==> config.mk <==
export PLATFORM = ihp-sg13g2
export DESIGN_NAME = round_sequencer
export DESIGN_NICKNAME = d
export VERILOG_FILES = /design/src/rtl/game_pkg.sv /design/src/rtl/item_placer.sv /design/src/rtl/round_sequencer.sv
export SDC_FILE = /design/constraint.sdc
export NUM_CORES = 1
export LEC_CHECK = 0
export BUFFER_PORTS_ARGS = -buffer_cell sg13g2_buf_1
export CAP_MARGIN = 20
export CORE_UTILIZATION = 55
export DETAILED_ROUTE_END_ITERATION = 6
export PLACE_DENSITY = 0.81
export SLEW_MARGIN = 20
export SYNTH_ARGS = -nofsm -noshare
export SYNTH_HDL_FRONTEND = slang
export SYNTH_HIERARCHICAL = 1
export SYNTH_SLANG_ARGS = --single-unit
==> constraint.sdc <==
create_clock -name clk -period 4.1 [get_ports clk]
set_clock_uncertainty 0.2 [all_clocks]
set_input_delay 0 -clock clk [delete_from_list [all_inputs] [get_ports clk]]
set_output_delay 0 -clock clk [all_outputs]
set_load 0.02 [all_outputs]
==> src/rtl/game_pkg.sv <==
// Shared definitions for the pig playfield game controller: states, playfield
// geometry, timing constants and the box-overlap helper.
package game_pkg;

  typedef enum logic [2:0] {
    IDLE      = 3'd0,
    PLAY      = 3'd1,
    PLACE     = 3'd2,
    PLACE_VEG = 3'd3,
    OVER      = 3'd4
  } state_t;

  localparam logic [10:0] MIN_X      = 11'd8;
  localparam logic [10:0] MAX_X      = 11'd632;
  localparam logic [10:0] MIN_Y      = 11'd8;
  localparam logic [10:0] MAX_Y      = 11'd472;
  localparam logic [10:0] SNACK_SIZE = 11'd16;
  localparam logic [10:0] VEG_SIZE   = 11'd16;
  localparam logic [10:0] PARK_XY    = 11'd2000;
  localparam int          TICK_DIV   = 25;
  localparam logic [7:0]  ROUND_SECS = 8'd30;
  localparam logic [7:0]  MAX_SCORE  = 8'd99;
  localparam int          MAX_TRIES  = 16;
  localparam logic [15:0] LFSR_SEED  = 16'hACE1;

  // Corners are 12-bit two's complement; x1/y1 are exclusive edges.
  typedef struct packed {
    logic [11:0] x0;
    logic [11:0] y0;
    logic [11:0] x1;
    logic [11:0] y1;
  } box_t;

  function automatic logic overlaps(input box_t b, input logic signed [11:0] x,
                                    input logic signed [11:0] y,
                                    input logic signed [11:0] sz);
    return !(((x + sz) <= $signed(b.x0)) || (x >= $signed(b.x1)) ||
             ((y + sz) <= $signed(b.y0)) || (y >= $signed(b.y1)));
  endfunction

endpackage

==> src/rtl/item_placer.sv <==
// Picks a legal, non-overlapping top-left corner for a square item using a
// free-running LFSR, with a bounded number of tries and a fixed fallback.
module item_placer
  import game_pkg::*;
(
  input  logic        clk,
  input  logic        rst,
  input  logic        go,
  input  logic [10:0] size,
  input  box_t        avoid1,
  input  logic        avoid2_en,
  input  box_t        avoid2,
  output logic        done,
  output logic [10:0] x,
  output logic [10:0] y
);

  // Handshake: go is held high while a placement is wanted; done is high for
  // exactly one cycle with x/y valid in that same cycle. A go still high after
  // done starts a fresh placement with a cleared try count.
  logic [15:0]       lfsr_q, lfsr_d;
  logic [4:0]        tries_q, tries_d;
  logic [10:0]       cx, cy;
  logic signed [11:0] cx_s, cy_s, sz_s, fbx_s, fby_s;
  logic              in_bounds, clear_cand, clear_fb1;

  always_comb begin
    lfsr_d     = {lfsr_q[14:0], lfsr_q[15] ^ lfsr_q[13] ^ lfsr_q[12] ^ lfsr_q[10]};
    cx         = MIN_X + {1'b0, lfsr_q[9:0]};
    cy         = MIN_Y + {2'b00, lfsr_q[15:7]};
    cx_s       = $signed({1'b0, cx});
    cy_s       = $signed({1'b0, cy});
    sz_s       = $signed({1'b0, size});
    fbx_s      = $signed({1'b0, MIN_X});
    fby_s      = $signed({1'b0, MIN_Y});
    in_bounds  = (({1'b0, cx} + {1'b0, size}) <= {1'b0, MAX_X}) &&
                 (({1'b0, cy} + {1'b0, size}) <= {1'b0, MAX_Y});
    clear_cand = !overlaps(avoid1, cx_s, cy_s, sz_s) &&
                 !(avoid2_en && overlaps(avoid2, cx_s, cy_s, sz_s));
    clear_fb1  = !overlaps(avoid1, fbx_s, fby_s, sz_s) &&
                 !(avoid2_en && overlaps(avoid2, fbx_s, fby_s, sz_s));
    done       = 1'b0;
    x          = cx;
    y          = cy;
    tries_d    = '0;
    if (go) begin
      // Once every try is spent the fallback is taken without a fresh candidate.
      if (tries_q == 5'(MAX_TRIES)) begin
        done = 1'b1;
        x    = clear_fb1 ? MIN_X : (MAX_X - size);
        y    = clear_fb1 ? MIN_Y : (MAX_Y - size);
      end else if (in_bounds && clear_cand) begin
        done = 1'b1;
      end else begin
        tries_d = tries_q + 5'd1;
      end
    end
  end

  always_ff @(posedge clk) begin
    if (rst) begin
      lfsr_q  <= LFSR_SEED;
      tries_q <= '0;
    end else begin
      lfsr_q  <= lfsr_d;
      tries_q <= tries_d;
    end
  end

endmodule

==> src/rtl/round_sequencer.sv <==
// Game-level controller: idle/play/placement/game-over sequencing, round
// countdown timer, and snack/vegetable placement around the pig.
module round_sequencer
  import game_pkg::*;
(
  input  logic               clk,
  input  logic               rst,
  input  logic               start,
  input  logic               new_round,
  input  logic               vegetable_consumed,
  input  logic [7:0]         score,
  input  logic signed [10:0] posX,
  input  logic signed [10:0] posY,
  input  logic signed [10:0] posX_end,
  input  logic signed [10:0] posY_end,
  output logic               game_state,
  output logic               game_over,
  output logic               win,
  output logic               is_fifth_round,
  output logic [10:0]        snackX,
  output logic [10:0]        snackY,
  output logic [10:0]        vegetableX,
  output logic [10:0]        vegetableY,
  output logic [7:0]         round_num,
  output logic [7:0]         time_left,
  output state_t             dbg_state
);

  state_t      state_q, state_d;
  logic        start_q, new_round_q, veg_cons_q;
  logic        win_q, win_d, fifth_q, fifth_d;
  logic [10:0] snack_x_q, snack_x_d, snack_y_q, snack_y_d;
  logic [10:0] veg_x_q, veg_x_d, veg_y_q, veg_y_d;
  logic [7:0]  round_q, round_d, time_q, time_d;
  logic [4:0]  tick_q, tick_d;
  logic        start_rise, nr_rise, veg_rise;
  logic        pl_go, pl_avoid2_en, pl_done;
  logic [10:0] pl_size, pl_x, pl_y;
  box_t        pig_box, snack_box;

  assign start_rise = start & ~start_q;
  assign nr_rise    = new_round & ~new_round_q;
  assign veg_rise   = vegetable_consumed & ~veg_cons_q;

  assign pig_box   = '{x0: {posX[10], posX}, y0: {posY[10], posY},
                       x1: {posX_end[10], posX_end}, y1: {posY_end[10], posY_end}};
  assign snack_box = '{x0: {1'b0, snack_x_q}, y0: {1'b0, snack_y_q},
                       x1: {1'b0, snack_x_q + SNACK_SIZE}, y1: {1'b0, snack_y_q + SNACK_SIZE}};

  item_placer u_placer (
    .clk      (clk),
    .rst      (rst),
    .go       (pl_go),
    .size     (pl_size),
    .avoid1   (pig_box),
    .avoid2_en(pl_avoid2_en),
    .avoid2   (snack_box),
    .done     (pl_done),
    .x        (pl_x),
    .y        (pl_y)
  );

  always_comb begin
    state_d      = state_q;
    win_d        = win_q;
    fifth_d      = fifth_q;
    snack_x_d    = snack_x_q;
    snack_y_d    = snack_y_q;
    veg_x_d      = veg_x_q;
    veg_y_d      = veg_y_q;
    round_d      = round_q;
    time_d       = time_q;
    tick_d       = tick_q;
    pl_go        = 1'b0;
    pl_size      = SNACK_SIZE;
    pl_avoid2_en = 1'b0;
    case (state_q)
      IDLE: if (start_rise) state_d = PLAY;
      PLAY: begin
        if (score >= MAX_SCORE) begin
          win_d   = 1'b1;
          state_d = OVER;
        end else begin
          if (veg_rise) begin
            veg_x_d = PARK_XY;
            veg_y_d = PARK_XY;
          end
          // A snack eaten on the last tick still counts: new_round beats expiry.
          if (nr_rise) begin
            round_d = (round_q == 8'hFF) ? round_q : round_q + 8'd1;
            time_d  = ROUND_SECS;
            tick_d  = '0;
            state_d = PLACE;
          end else if (tick_q == 5'(TICK_DIV - 1)) begin
            tick_d = '0;
            if (time_q == 8'd1) begin
              time_d  = 8'd0;
              state_d = OVER;
            end else begin
              time_d = time_q - 8'd1;
            end
          end else begin
            tick_d = tick_q + 5'd1;
          end
        end
      end
      PLACE: begin
        pl_go = 1'b1;
        if (pl_done) begin
          snack_x_d = pl_x;
          snack_y_d = pl_y;
          if ((round_q % 8'd5) == 8'd0) begin
            state_d = PLACE_VEG;
          end else begin
            veg_x_d = PARK_XY;
            veg_y_d = PARK_XY;
            fifth_d = 1'b0;
            state_d = PLAY;
          end
        end
      end
      PLACE_VEG: begin
        pl_go        = 1'b1;
        pl_size      = VEG_SIZE;
        pl_avoid2_en = 1'b1;
        if (pl_done) begin
          veg_x_d = pl_x;
          veg_y_d = pl_y;
          fifth_d = 1'b1;
          state_d = PLAY;
        end
      end
      OVER:    state_d = OVER;
      default: state_d = IDLE;
    endcase
  end

  always_ff @(posedge clk) begin
    if (rst) begin
      state_q     <= IDLE;
      start_q     <= 1'b0;
      new_round_q <= 1'b0;
      veg_cons_q  <= 1'b0;
      win_q       <= 1'b0;
      fifth_q     <= 1'b0;
      snack_x_q   <= MAX_X >> 1;
      snack_y_q   <= MAX_Y >> 1;
      veg_x_q     <= PARK_XY;
      veg_y_q     <= PARK_XY;
      round_q     <= 8'd0;
      time_q      <= ROUND_SECS;
      tick_q      <= '0;
    end else begin
      state_q     <= state_d;
      start_q     <= start;
      new_round_q <= new_round;
      veg_cons_q  <= vegetable_consumed;
      win_q       <= win_d;
      fifth_q     <= fifth_d;
      snack_x_q   <= snack_x_d;
      snack_y_q   <= snack_y_d;
      veg_x_q     <= veg_x_d;
      veg_y_q     <= veg_y_d;
      round_q     <= round_d;
      time_q      <= time_d;
      tick_q      <= tick_d;
    end
  end

  assign game_state     = (state_q == PLAY);
  assign game_over      = (state_q == OVER);
  assign win            = win_q;
  assign is_fifth_round = fifth_q;
  assign snackX         = snack_x_q;
  assign snackY         = snack_y_q;
  assign vegetableX     = veg_x_q;
  assign vegetableY     = veg_y_q;
  assign round_num      = round_q;
  assign time_left      = time_q;
  assign dbg_state      = state_q;

endmodule

Word level (Yosys, flattened, before mapping)
Cells that the tools add are included.

storage, ports and cells
  register bits after elaboration = 94
  latch bits = 0
  RAM bits = 0
  memory bits (read-only) = 0
  input port bits = 57
  output and inout port bits = 67
  word-level logic and storage cells = 149
  memories kept = 0

operators by class
  add/sub/neg operators = 12
  multiply operators = 0
  divide/modulo/power cells = 1
  $lt $le $gt $ge = 19
  equal/unequal tests = 16
  shift-type cells = 0
  muxes and demuxes = 37
  bitwise operators = 12
  reductions and logical operators = 37

operator list
  kind                     number
  $mux W11                 10
  $pmux W11 S3             2
  $add A11 B5 Y12 const B  4
  $ge A11 B11 Y1           3
  $le A12 B11 Y1           2
  $le A12 B12 Y1           2
  $mux W8                  3
  $add A11 B5 Y11 const B  2
  $ge A4 B11 Y1 const A    2
  $ge A5 B11 Y1 const A    2
  $le A5 B11 Y1 const A    2
  $le A6 B11 Y1 const A    2
  $mux W3                  7
  $pmux W3 S5              1
  $ge A12 B11 Y1           1
  $le A12 B10 Y1 const B   1
  $le A12 B9 Y1 const B    1
  $logic_or A1 B1 Y1       12
  $add A4 B10 Y11 const A  1
  $add A4 B9 Y10 const A   1
  $add A5 B1 Y5 const B    2
  $eq A5 B5 Y1 const B     2
  $mux W10                 1
  $mux W5                  2
  other kinds (32)         66

Depth between registers and ports, before layout
Gate-level depths: netlist (run 1).

  word-level depth = 16
  mapped depth = 27
  gate-level depth less buffers = 19

Cells and area by module
The synthesis (run 1) kept the hierarchy.

modules (own cells, without submodules)
  module           instances  cells each  area an instance (um2)  sequential area each (um2)
  item_placer      1          1286        13187.7                 1028.8
  round_sequencer  1          521         7807.2                  3576.2

Worst setup path after synthesis (run 1)
No wires, ideal clock.

  kind = reg-to-reg
  from = register u_placer.lfsr_q[4]
  to = register snack_x_q[2] (netlist: snackX[2])
  library setup time = 0.119 ns
  data arrival time = 2.895 ns
  required time = 3.781 ns
  slack = 0.886 ns
  stages on the path, launching flop included = 26
  path buffers = 8
  clock period less this slack = 3.214 ns
  cell sequence = dfrbpq_1 buf_2 buf_2 o21ai_1 a22oi_1 nor4_1 or4_1 buf_4 o21ai_1 nand3_1 and2_1 buf_4 a22oi_1 nand4_1 a221oi_1 and3_1 a221oi_1 buf_2 a21o_1 nand3_1 buf_1 and3_1 buf_1 buf_1 a21oi_1 or2_1

on the way
  cells in the longest elaborated chain, start to end = 15
  elaborated cells between the ends (all ways) = 24
  classes of those cells = add/sub: 3; order compare: 5; mux: 3; reduce/logical: 13

ends and longest elaborated chain
  element                          line                               RTL
  start: declaration               item_placer.sv:21                  logic [15:0] lfsr_q, lfsr_d;
  start signal: assignment         item_placer.sv:65                  lfsr_q <= lfsr_d;
  $add A4 B10 Y11 (*)              item_placer.sv:29                  cx = MIN_X + {1'b0, lfsr_q[9:0]};
  $add A11 B5 Y12                  game_pkg.sv:37, item_placer.sv:36
  $le A12 B12 Y1                   game_pkg.sv:37                     return !(((x + sz) <= $signed(b.x0)) || (x >= $signed(b.x1)) ||
  $logic_or A1 B1 Y1 (2 in a row)  game_pkg.sv:37
  $logic_or A1 B1 Y1               game_pkg.sv:38                     ((y + sz) <= $signed(b.y0)) || (y >= $signed(b.y1)));
  $logic_not A1 Y1                 game_pkg.sv:37
  $logic_and A1 B1 Y1              item_placer.sv:39                  !(avoid2_en && overlaps(avoid2, cx_s, cy_s, sz_s));
  $logic_not A1 Y1                 item_placer.sv:39
  $logic_and A1 B1 Y1              item_placer.sv:38                  clear_cand = !overlaps(avoid1, cx_s, cy_s, sz_s) &&
  $logic_and A1 B1 Y1 (*)          item_placer.sv:52                  end else if (in_bounds && clear_cand) begin
  $mux W1 (*)                      item_placer.sv:52
  $mux W1 (*)                      item_placer.sv:48                  if (tries_q == 5'(MAX_TRIES)) begin
  $mux W1 (*)                      item_placer.sv:46                  if (go) begin
  via pl_done                      round_sequencer.sv:37              logic pl_go, pl_avoid2_en, pl_done;
  $reduce_and A2 Y1 (no line) (*)  --
  end signal: assignment           round_sequencer.sv:146             snack_x_q <= MAX_X >> 1;
  end signal: assignment           round_sequencer.sv:160             snack_x_q <= snack_x_d;
  end: declaration                 round_sequencer.sv:32              logic [10:0] snack_x_q, snack_x_d, snack_y_q, snack_y_d;

Mark *: on every way through the listed nets, which the timed path passes. The rest lies on a longest branch.
A chain may end at the register's enable or synchronous reset.

Worst setup path in the final report (run 1)
  from = register u_placer.lfsr_q[4]
  to = register veg_x_q[2] (netlist: vegetableX[2])

on the way
  cells in the longest elaborated chain, start to end = 16
  elaborated cells between the ends (all ways) = 26
  classes of those cells = add/sub: 3; order compare: 5; eq/ne: 2; mux: 3; reduce/logical: 13

ends and longest elaborated chain
  element                          line                               RTL
  $add A4 B10 Y11 (*)              item_placer.sv:29
  $add A11 B5 Y12                  game_pkg.sv:37, item_placer.sv:36
  $le A12 B12 Y1                   game_pkg.sv:37
  $logic_or A1 B1 Y1 (2 in a row)  game_pkg.sv:37
  $logic_or A1 B1 Y1               game_pkg.sv:38
  $logic_not A1 Y1                 game_pkg.sv:37
  $logic_and A1 B1 Y1              item_placer.sv:39
  $logic_not A1 Y1                 item_placer.sv:39
  $logic_and A1 B1 Y1              item_placer.sv:38
  $logic_and A1 B1 Y1 (*)          item_placer.sv:52
  $mux W1 (*)                      item_placer.sv:52
  $mux W1 (*)                      item_placer.sv:48
  $mux W1 (*)                      item_placer.sv:46
  via pl_done                      round_sequencer.sv:37
  $ne A2 B2 Y1 (no line)           --
  $reduce_and A6 Y1 (no line) (*)  --
  end signal: assignment           round_sequencer.sv:162             veg_x_q <= veg_x_d;
  end: declaration                 round_sequencer.sv:33              logic [10:0] veg_x_q, veg_x_d, veg_y_q, veg_y_d;

Marked as above.

==> results of run 1 <==
[critical path, cell delays in order (launching register included)]
cell      delay (ns)
dfrbpq_1        0.26
buf_1           0.21
nand2_1         0.13
xnor2_1         0.25
nor4_1          0.11
or4_1           0.26
o21ai_1         0.25
nand2_1         0.15
xor2_1          0.20
nor2_1          0.09
nor3_1          0.13
o21ai_1         0.09
a21o_1          0.13
a221oi_1        0.14
buf_2           0.13
a21o_1          0.16
nand3_1         0.14
buf_1           0.15
buf_1           0.13
buf_1           0.17
nor3_1          0.14
a21oi_1         0.06
o21ai_1         0.05
[cells by family after synthesis]
group,after synthesis,share of synthesized area (%)
AO/OA/AOI/OAI,502,24.6
AND/OR/NAND/NOR,805,34.0
multiplexers,12,1.04
other,3,0.104
flip-flops,94,21.9
XOR/XNOR,115,7.95
buffers and inverters,276,10.3
[cells in the final DEF (no fill, tap or decap), drive strengths merged, types with 50 or more instances in the layout]
cell type / n
buf: 250
o21ai: 194
nor2: 178
a21oi: 157
nand2: 157
tiehi: 95
dfrbpq: 94
inv: 94
xnor2: 90
nor3: 87
nand3: 72
a221oi: 68
nor2b: 54
and2: 50
nand2b: 50
[routing by layer]
metal   up-vias  share of wire, %
Metal1     6588                 -
Metal2     6071                46
Metal3      880                43
Metal4       15                10
Metal5        -              0.26
[through the flow]
| stage | setup WS, ns | hold slack, ns |
|---|---|---|
| after global routing | -0.00934 | 0.0316 |
| after global placement | 0.482 | -0.0378 |
| final | 0.254 | 0.0265 |
| after floorplan | 0.886 | -0.110 |
| after CTS | 0.278 | 0.00148 |
| after detailed placement | 0.295 | -0.0310 |
[flip-flops by register name (all words and copies together), names as in the netlist, 3 cells and up]
name / flops
u_placer/tries_q: 5
vegetableX: 11
vegetableY: 11
snackY: 11
dbg_state: 3
tick_q: 5
round_num: 8
u_placer/lfsr_q: 16
time_left: 8
snackX: 11
[where the power goes]
part	switching (mW)	internal, mW	total [mW]
Combinational	0.515	0.274	0.789
Clock	0.289	0.586	0.875
Sequential	0.0328	1.24	1.28
[cell type report]
cell class | count | area (um^2) | share of cell area, %
Clock buffer | 17 | 749 | 3.29
Clock inverter | 2 | 10.9 | 0.0479
Inverter | 92 | 506 | 2.23
Multi-Input combinational cell | 1434 | 14200 | 62.4
Sequential cell | 94 | 4600 | 20.2
Tie cell | 112 | 813 | 3.57
Timing Repair Buffer | 243 | 1860 | 8.19
[worst max-delay path by stage]
stage / slack [ns] / to / from / cells past startpoint
after floorplan: 0.89 / snackX[2] / u_placer/lfsr_q[4] / 25
after global placement: 0.48 / snackX[2] / u_placer/lfsr_q[4] / 20
after detailed placement: 0.30 / vegetableX[2] / u_placer/lfsr_q[10] / 20
after CTS: 0.28 / vegetableX[2] / u_placer/lfsr_q[10] / 20
after global routing: -0.009 / vegetableX[1] / u_placer/lfsr_q[4] / 23
final: 0.25 / vegetableX[2] / u_placer/lfsr_q[4] / 22
[timing repair]
| item | CTS | global route |
|---|---|---|
| endpoints found under the setup margin | 0 | 17 |
| hold buffers | 10 | 0 |
| hold endpoints to repair | 32 | 0 |
| setup buffers | 0 | 4 |
==> metrics.txt, run 1 <==
status=complete, but fails checks; violated checks=max-fanout violations; Ports=124; Syn-to-layout area delta=8.33%; Worst Path Required=4.07 ns; Cell Area, Placed=21800 um^2; Unique masters post-synth=39; LEAKAGE=1010 nW; Initial DRC Count=1308; peak supply drop=6780 uV; n_diodes=0; clk slew on worst S/H paths=0.03 ns; CTS Root Cell=buf_8; fill cell total of the finished layout=2137; TritonRoute pass-1 iters=5; Synth area leader=dfrbpq_1; power per cell area=129 nW/um^2; Slew @ Worst Pin=0.464 ns; die height=230 um; grt total ovfl=0; clk sink count=94; fin crit share=93.8%; minimum clock period=3.85 ns; GR Util Metal3=20.7%; post-synthesis sequential area ratio=21.9%; Post-DP HPWL=42.8 mm; crit end category=register; CP startpoint kind=register; Most Used Layer, Global Route=Metal2; reg2reg end=vegetableX[2]; post-synth top area share=21.9%; cell row count=51; wire length per cell=27.1 um; CP arrival=3.82 ns; initial antenna violation count=0; GRT Overall Usage=13.4%; Avg Cell Area, Syn=11.6 um^2; Skew-Pair Late Insertion Delay=0.30 ns; r2r setup slk=0.25 ns; global-route wire length before repair=84.1 mm; Synth Warn #=4; kind of critical path=reg2reg; largest cells by area after synthesis=dfrbpq_1 (22%), o21ai_1 (8.4%), a21oi_1 (6.8%); HP Class=in2reg; most frequent cells after synthesis=o21ai_1 (194), nor2_1 (176), a21oi_1 (157); # Max-Cap Violations=0; min-delay src=score[1]; Post-Syn Instances=1807; share of cells above drive strength 1=2.26%; drt total wl=54.0 mm; prevailing post-synth register cell=dfrbpq_1; largest net degree at the start of global routing=35; tap cells=0; Final Max Tran Viols=0; DRC=0; Critical R2R Launch=u_placer/lfsr_q[4]; Endpoint, Worst Hold=dbg_state[2]; clk buf depth=2; Synth Cell Area=21000 um^2; CTS Buf Count=17; core area=37600 um^2; Starting Density=55.9%; Metal4 WL=5.55 mm; vias in the first global route=12600; Synth Register Bits=94; worst slew margin relative to its limit=81.5%; Metal3 wire len=23.3 mm; Tot Pwr=2.94 mW; Fin. Hold Viols=0; wire length on Metal2=25.0 mm; routed vias/inst=6.80; CTS tree=built; GP Congestion=0.547; TNS Setup=0 ns; PortBufs=123; Die ar.=53100 um^2; Final Non-Filler Cells=1994; fmax=260 MHz; DP Cell Count=1961; Setup violations, final=0; R2R depth=22; fin area=22700 um^2; Global Route Metal2 Usage=33.4%; Metal4 usage=0.801%; count leader, synth=o21ai_1; Core Util, Final=60.5%; CP Max Fanout=8; hold path cells=7; Vias=13600; max-fanout violation count=1; Die W=230 um; Resize count post-CTS=0; # nets final=2051; Antenna Nets Post-Route=0; H-tree levels=4
Power figures use the tool's default switching activity.
==> run 2: changes to the inputs <==
- ABC_AREA: default -> 1
- PLACE_DENSITY: 0.81 -> 0.82
==> metrics.txt, run 2 <==
Synth area leader=dfrbpq_1; r2r setup slk=0.61 ns (+0.36 ns); crit end category=register; CP max stage cell=dfrbpq_1; wire length per cell=22.4 um (-17%); R2R depth=28 (+27%); max FFs per register=16 (unchanged); minimum clock period=3.49 ns (-0.359 ns); Skew-Pair Late Insertion Delay=0.30 ns (about the same); Unique masters post-synth=36 (-7.7%); prevailing post-synth register cell=dfrbpq_1; share of cells above drive strength 1=7.87% (+5.6 points); count leader, synth=nand2_1; buffers plus inverters on the worst setup path=3 (-2); DRC=0 (unchanged); GP Congestion=0.571 (+4.4%); Vias=9801 (-28%); area of the multi-input gates=9610 um^2 (-32%); fill cell total of the finished layout=1661 (-22%); CTS tree=built; most frequent cells in the layout=nand2_1 (294), inv_1 (224), buf_1 (158); fin crit share=85.1% (-8.8 points); Synth Cell Area=16300 um^2 (-22%); Die ar.=42900 um^2 (-19%); Syn-to-layout area delta=13.9%; max-fanout violation count=1 (unchanged); # Max-Cap Violations=0 (unchanged); Avg Cell Area, Syn=11.0 um^2 (-5.0%); CP Max Fanout=8 (unchanged); worst slew margin relative to its limit=84.7% (+3.2 points); Synth Register Bits=94 (unchanged); most frequent cells after synthesis=nand2_1 (294), inv_1 (222), nor2_1 (156); end point of the critical path=vegetableY[3]; power per cell area=167 nW/um^2 (+30%); grt total ovfl=0 (unchanged); Antenna Nets Post-Route=0 (unchanged); PortBufs=123 (unchanged); routed vias/inst=5.68 (-17%); Post-DP HPWL=32.1 mm (-25%); Die W=207 um (-10%); total setup buffers inserted after CTS=0 (unchanged); Fin. Hold Viols=0 (unchanged); tap cells=0 (unchanged); vias in the first global route=9336 (-26%); die height=207 um (-10%); largest net degree at the start of global routing=17 (-51%); initial antenna violation count=0 (unchanged); slowest stage delay, CP=0.25 ns (about the same); CP arrival=3.47 ns (-0.35 ns); reg2reg end=vegetableY[3]; Initial DRC Count=692 (-47%); CTS Root Cell=buf_8; Starting Density=55.9% (about the same); register area=4600 um^2 (unchanged); HP Class=in2reg; clk buf depth=2 (unchanged); core area=29100 um^2 (-22%); n_diodes=0 (unchanged); cell row count=45 (-12%); CTS Hold Bufs=6 (-4); Critical path origin=u_placer/lfsr_q[8]; # nets final=1784 (-13%); delay-heaviest family, CP=simple AND/OR/NAND/NOR gates; violated checks=max-fanout violations; Cell Area, Placed=17700 um^2 (-19%); GRT Overall Usage=12.1% (-1.3 points); Slew @ Worst Pin=0.385 ns (-0.0794 ns); kind of critical path=reg2reg; peak supply drop=2960 uV (-56%); TritonRoute pass-1 iters=5 (unchanged); clk sink count=94 (unchanged); WP depth=28 (+27%); Worst Path Required=4.08 ns (about the same); most common cell after layout, fill and taps aside=nand2_1; fin area=18600 um^2 (-18%); min-delay src=new_round; post-synth top area share=28.3% (+6.3 points); LEAKAGE=729 nW (-28%); Resize count post-CTS=0 (unchanged); fmax=287 MHz (+10%); Ports=124 (unchanged); Final Max Tran Viols=0 (unchanged); RSZ-0062 raised after global routing=no; largest cells by area after synthesis=dfrbpq_1 (28%), nand2_1 (13%), nand3_1 (8.0%); drt total wl=38.6 mm (-28%); Setup violations, final=0 (unchanged); global-route wire length before repair=60.4 mm (-28%); Synth Warn #=4 (unchanged); clk slew on worst S/H paths=0.03 ns (about the same); CTS Buf Count=17 (unchanged); post-synthesis sequential area ratio=28.3% (+6.3 points); status=complete, but fails checks; Most flops, register=u_placer/lfsr_q; TNS Setup=0 ns (unchanged); H-tree levels=4 (unchanged); CP startpoint kind=register; Critical R2R Launch=u_placer/lfsr_q[8]; Post-Syn Instances=1476 (-18%)
## run 2: how the worst min path moves through the flow
stage / endpoint / slack (ns) / depth (start not counted)
after detailed placement: veg_cons_q / -0.03 / 3
after CTS: veg_cons_q / 0.02 / 4
after global placement: new_round_q / -0.04 / 3
after global routing: new_round_q / 0.02 / 4
after floorplan: new_round_q / -0.11 / 2
final: new_round_q / 0.04 / 4
## run 2: per-layer routing
metal / GRT usage [%] / up-vias / wire, um
Metal1: - / 5122 / -
Metal2: 31.2 / 4242 / 19900
Metal3: 17.9 / 425 / 16000
Metal4: 0.675 / 12 / 2580
Metal5: 0.0248 / - / 76
## run 2: cell type report
class / count / area share [%]
clock buffers: 17 / 4.04
clock inverters: 2 / 0.0587
inverters: 245 / 7.55
multi-input cells: 1076 / 51.8
flip-flops and latches: 94 / 24.8
tie cells: 129 / 5.04
repair buffers: 164 / 6.71
## run 2: power breakdown
| part | internal (mW) | switching (mW) | total (mW) |
|---|---|---|---|
| logic | 0.306 | 0.571 | 0.876 |
| clock network | 0.585 | 0.276 | 0.861 |
| registers | 1.32 | 0.0451 | 1.37 |
## run 2: logic make-up after synthesis
family / share of synthesized area (%)
AO/OA/AOI/OAI: 12.8
XOR/XNOR: 4.64
buffers and inverters: 12.6
flip-flops: 28.3
other: 0.134
AND/OR/NAND/NOR: 41.5
## run 2: tightest hold or removal path: cells and delay by family
| family | cells | cell delay [ns] |
|---|---|---|
| simple gates | 1 | 0.03 |
| buf+inv | 3 | 0.47 |
## run 2: per-stage QoR
| step | hold WS (ns) | utilization [%] | total power [mW] | setup slack (ns) | instances |
|---|---|---|---|---|---|
| 6_report | 0.0390 | 63.7 | 3.11 | 0.613 | 1727 |
| 5_1_grt | 0.0153 | 63.7 | 3.26 | 0.246 | 1727 |
| 4_1_cts | 0.0191 | 63.7 | 3.10 | 0.657 | 1727 |
| 3_5_place_dp | -0.0324 | 60.7 | 2.22 | 0.703 | 1702 |
| 3_3_place_gp | -0.0404 | 60.7 | 2.20 | 0.748 | 1702 |
| 2_1_floorplan | -0.108 | - | 2.06 | 1.21 | 1602 |
==> run 3: changes to the inputs <==
- CORE_UTILIZATION: 55 -> 61
- CTS_BUF_LIST: default -> sg13g2_buf_16
- PLACE_DENSITY: 0.82 -> 0.89
==> metrics.txt, run 3 (synthesis gave the netlist of run 2 again) <==
HP Class=reg2reg; n_diodes=0 (unchanged); Critical R2R Launch=u_placer/lfsr_q[10]; DRC=0 (unchanged); clk sink count=94 (unchanged); register area=4600 um^2 (unchanged); Syn-to-layout area delta=14.1%; Worst Setup Slack, final=0.452 ns (-0.161 ns); CTS tree=built; GRT Overall Usage=13.1% (+1.0 points); Endpoint, Worst Hold=is_fifth_round; CTS Buf Count=17 (unchanged); peak supply drop=3320 uV (+12%); most common cell after layout, fill and taps aside=nand2_1; CTS Root Cell=buf_16; fin crit share=89.0% (+3.9 points); Post-DP HPWL=31.7 mm (-1.2%); Vias=10100 (+2.6%); CTS Hold Bufs=6 (unchanged); largest net degree at the start of global routing=17 (unchanged); CP max stage cell=dfrbpq_1; crit end category=register; slowest stage delay, CP=0.22 ns (-0.03 ns); RSZ-0062 raised after global routing=no; # nets final=1784 (unchanged); violated checks=max-fanout violations; share of cells above drive strength 1=7.87% (unchanged); fill cell total of the finished layout=1347 (-19%); max FFs per register=16 (unchanged); reg2reg end=vegetableX[10]; status=complete, but fails checks; area of the multi-input gates=9610 um^2 (unchanged); power per cell area=168 nW/um^2 (+0.41%); tap cells=0 (unchanged); min-delay src=is_fifth_round; Setup violations, final=0 (unchanged); Most flops, register=u_placer/lfsr_q; H-tree levels=4 (unchanged); vias in the first global route=9320 (-0.17%); minimum clock period=3.65 ns (+0.161 ns); clk slew on worst S/H paths=0.03 ns (about the same); Resize count post-CTS=0 (unchanged); CP arrival=3.54 ns (+0.07 ns); routed vias/inst=5.82 (+2.6%); global-route wire length before repair=60.3 mm (-0.17%); Skew-Pair Late Insertion Delay=0.22 ns (-0.08 ns); wire length per cell=22.5 um (+0.81%); CP Max Fanout=8 (unchanged); most frequent cells in the layout=nand2_1 (294), inv_1 (224), buf_1 (158); cell row count=42 (-6.7%); grt total ovfl=0 (unchanged); pre-CTS WS=0.591 ns (-0.111 ns); Ports=124 (unchanged); max-fanout violation count=1 (unchanged); CP startpoint kind=register; Slew @ Worst Pin=0.398 ns (+0.0128 ns); worst slew margin relative to its limit=84.1% (-0.51 points); Die ar.=39400 um^2 (-8.2%); TNS Setup=0 ns (unchanged); R2R depth=34 (+21%); drt total wl=38.9 mm (+0.81%); TritonRoute pass-1 iters=5 (unchanged); fmax=274 MHz (-4.4%); Die W=198 um (-4.2%); Starting Density=63.0% (+7.2 points); Core Util, Final=71.9% (+8.3 points); # Max-Cap Violations=0 (unchanged); die height=198 um (-4.2%); hold path cells=2 (-2); total setup buffers inserted after CTS=0 (unchanged); GP Congestion=0.556 (-2.6%); most used cell, CP=nand2_2; r2r setup slk=0.45 ns (-0.16 ns); core area=25800 um^2 (-11%); kind of critical path=reg2reg; Final Max Tran Viols=0 (unchanged); Worst Path Required=3.99 ns (-0.09 ns); Fin. Hold Viols=0 (unchanged); clk buf depth=2 (unchanged); Initial DRC Count=805 (+16%); LEAKAGE=535 nW (-27%); Antenna Nets Post-Route=0 (unchanged); initial antenna violation count=0 (unchanged); PortBufs=123 (unchanged)
## run 3: changes by cell type in the layout (fill, tap and decap cells not counted)
cell / delta
buf_8: -1
buf_16: +1
## run 3: worst max-delay path by stage
stage | startpoint | end | slack (ns)
after floorplan | u_placer/lfsr_q[10] | vegetableX[1] | 1.21
after global placement | u_placer/lfsr_q[10] | vegetableX[0] | 0.64
after detailed placement | u_placer/lfsr_q[10] | vegetableX[9] | 0.59
after CTS | u_placer/lfsr_q[10] | vegetableX[10] | 0.56
after global routing | u_placer/lfsr_q[10] | vegetableX[10] | 0.11
final | u_placer/lfsr_q[10] | vegetableX[10] | 0.45
## run 3: worst max-delay path: cells and delay by family (launching register included)
| kind | cells | cell delay (ns) |
|---|---|---|
| xor gates and xnor gates | 1 | 0.10 |
| buffers and inverters | 8 | 0.90 |
| DFF | 1 | 0.22 |
| AOI/OAI and AO/OA | 1 | 0.16 |
| and+or+nand+nor | 24 | 1.95 |
## run 3: report_power, final
| part | internal, mW | switching [mW] |
|---|---|---|
| Clock | 0.599 | 0.276 |
| Combinational | 0.304 | 0.573 |
| Sequential | 1.32 | 0.0453 |
| Total | 2.23 | 0.894 |
## run 3: layer usage
metal | vias up | global-route usage (%) | routed length (um)
Metal5 | - | 0 | 38
Metal4 | 2 | 0.697 | 3380
Metal3 | 545 | 19.1 | 16000
Metal2 | 4376 | 34.2 | 19500
Metal1 | 5130 | - | -
## run 3: cell type report
class                      instances  share of cell area, %
clock buffer                      17                   4.15
inverter                         245                   7.54
tie                              129                   5.04
timing repair buffer             164                   6.70
clock inverter                     2                 0.0586
sequential                        94                   24.8
multi-input combinational       1076                   51.7
## run 3: through the flow
stage	power (mW)	std cells	cell area, um^2	hold WS (ns)
after floorplan	2.06	1602	17200	-0.108
after global placement	2.19	1702	17700	-0.0361
after detailed placement	2.21	1702	17700	-0.0308
after CTS	3.10	1727	18600	0.0980
after global routing	3.26	1727	18600	0.109
final	3.12	1727	18600	0.0995
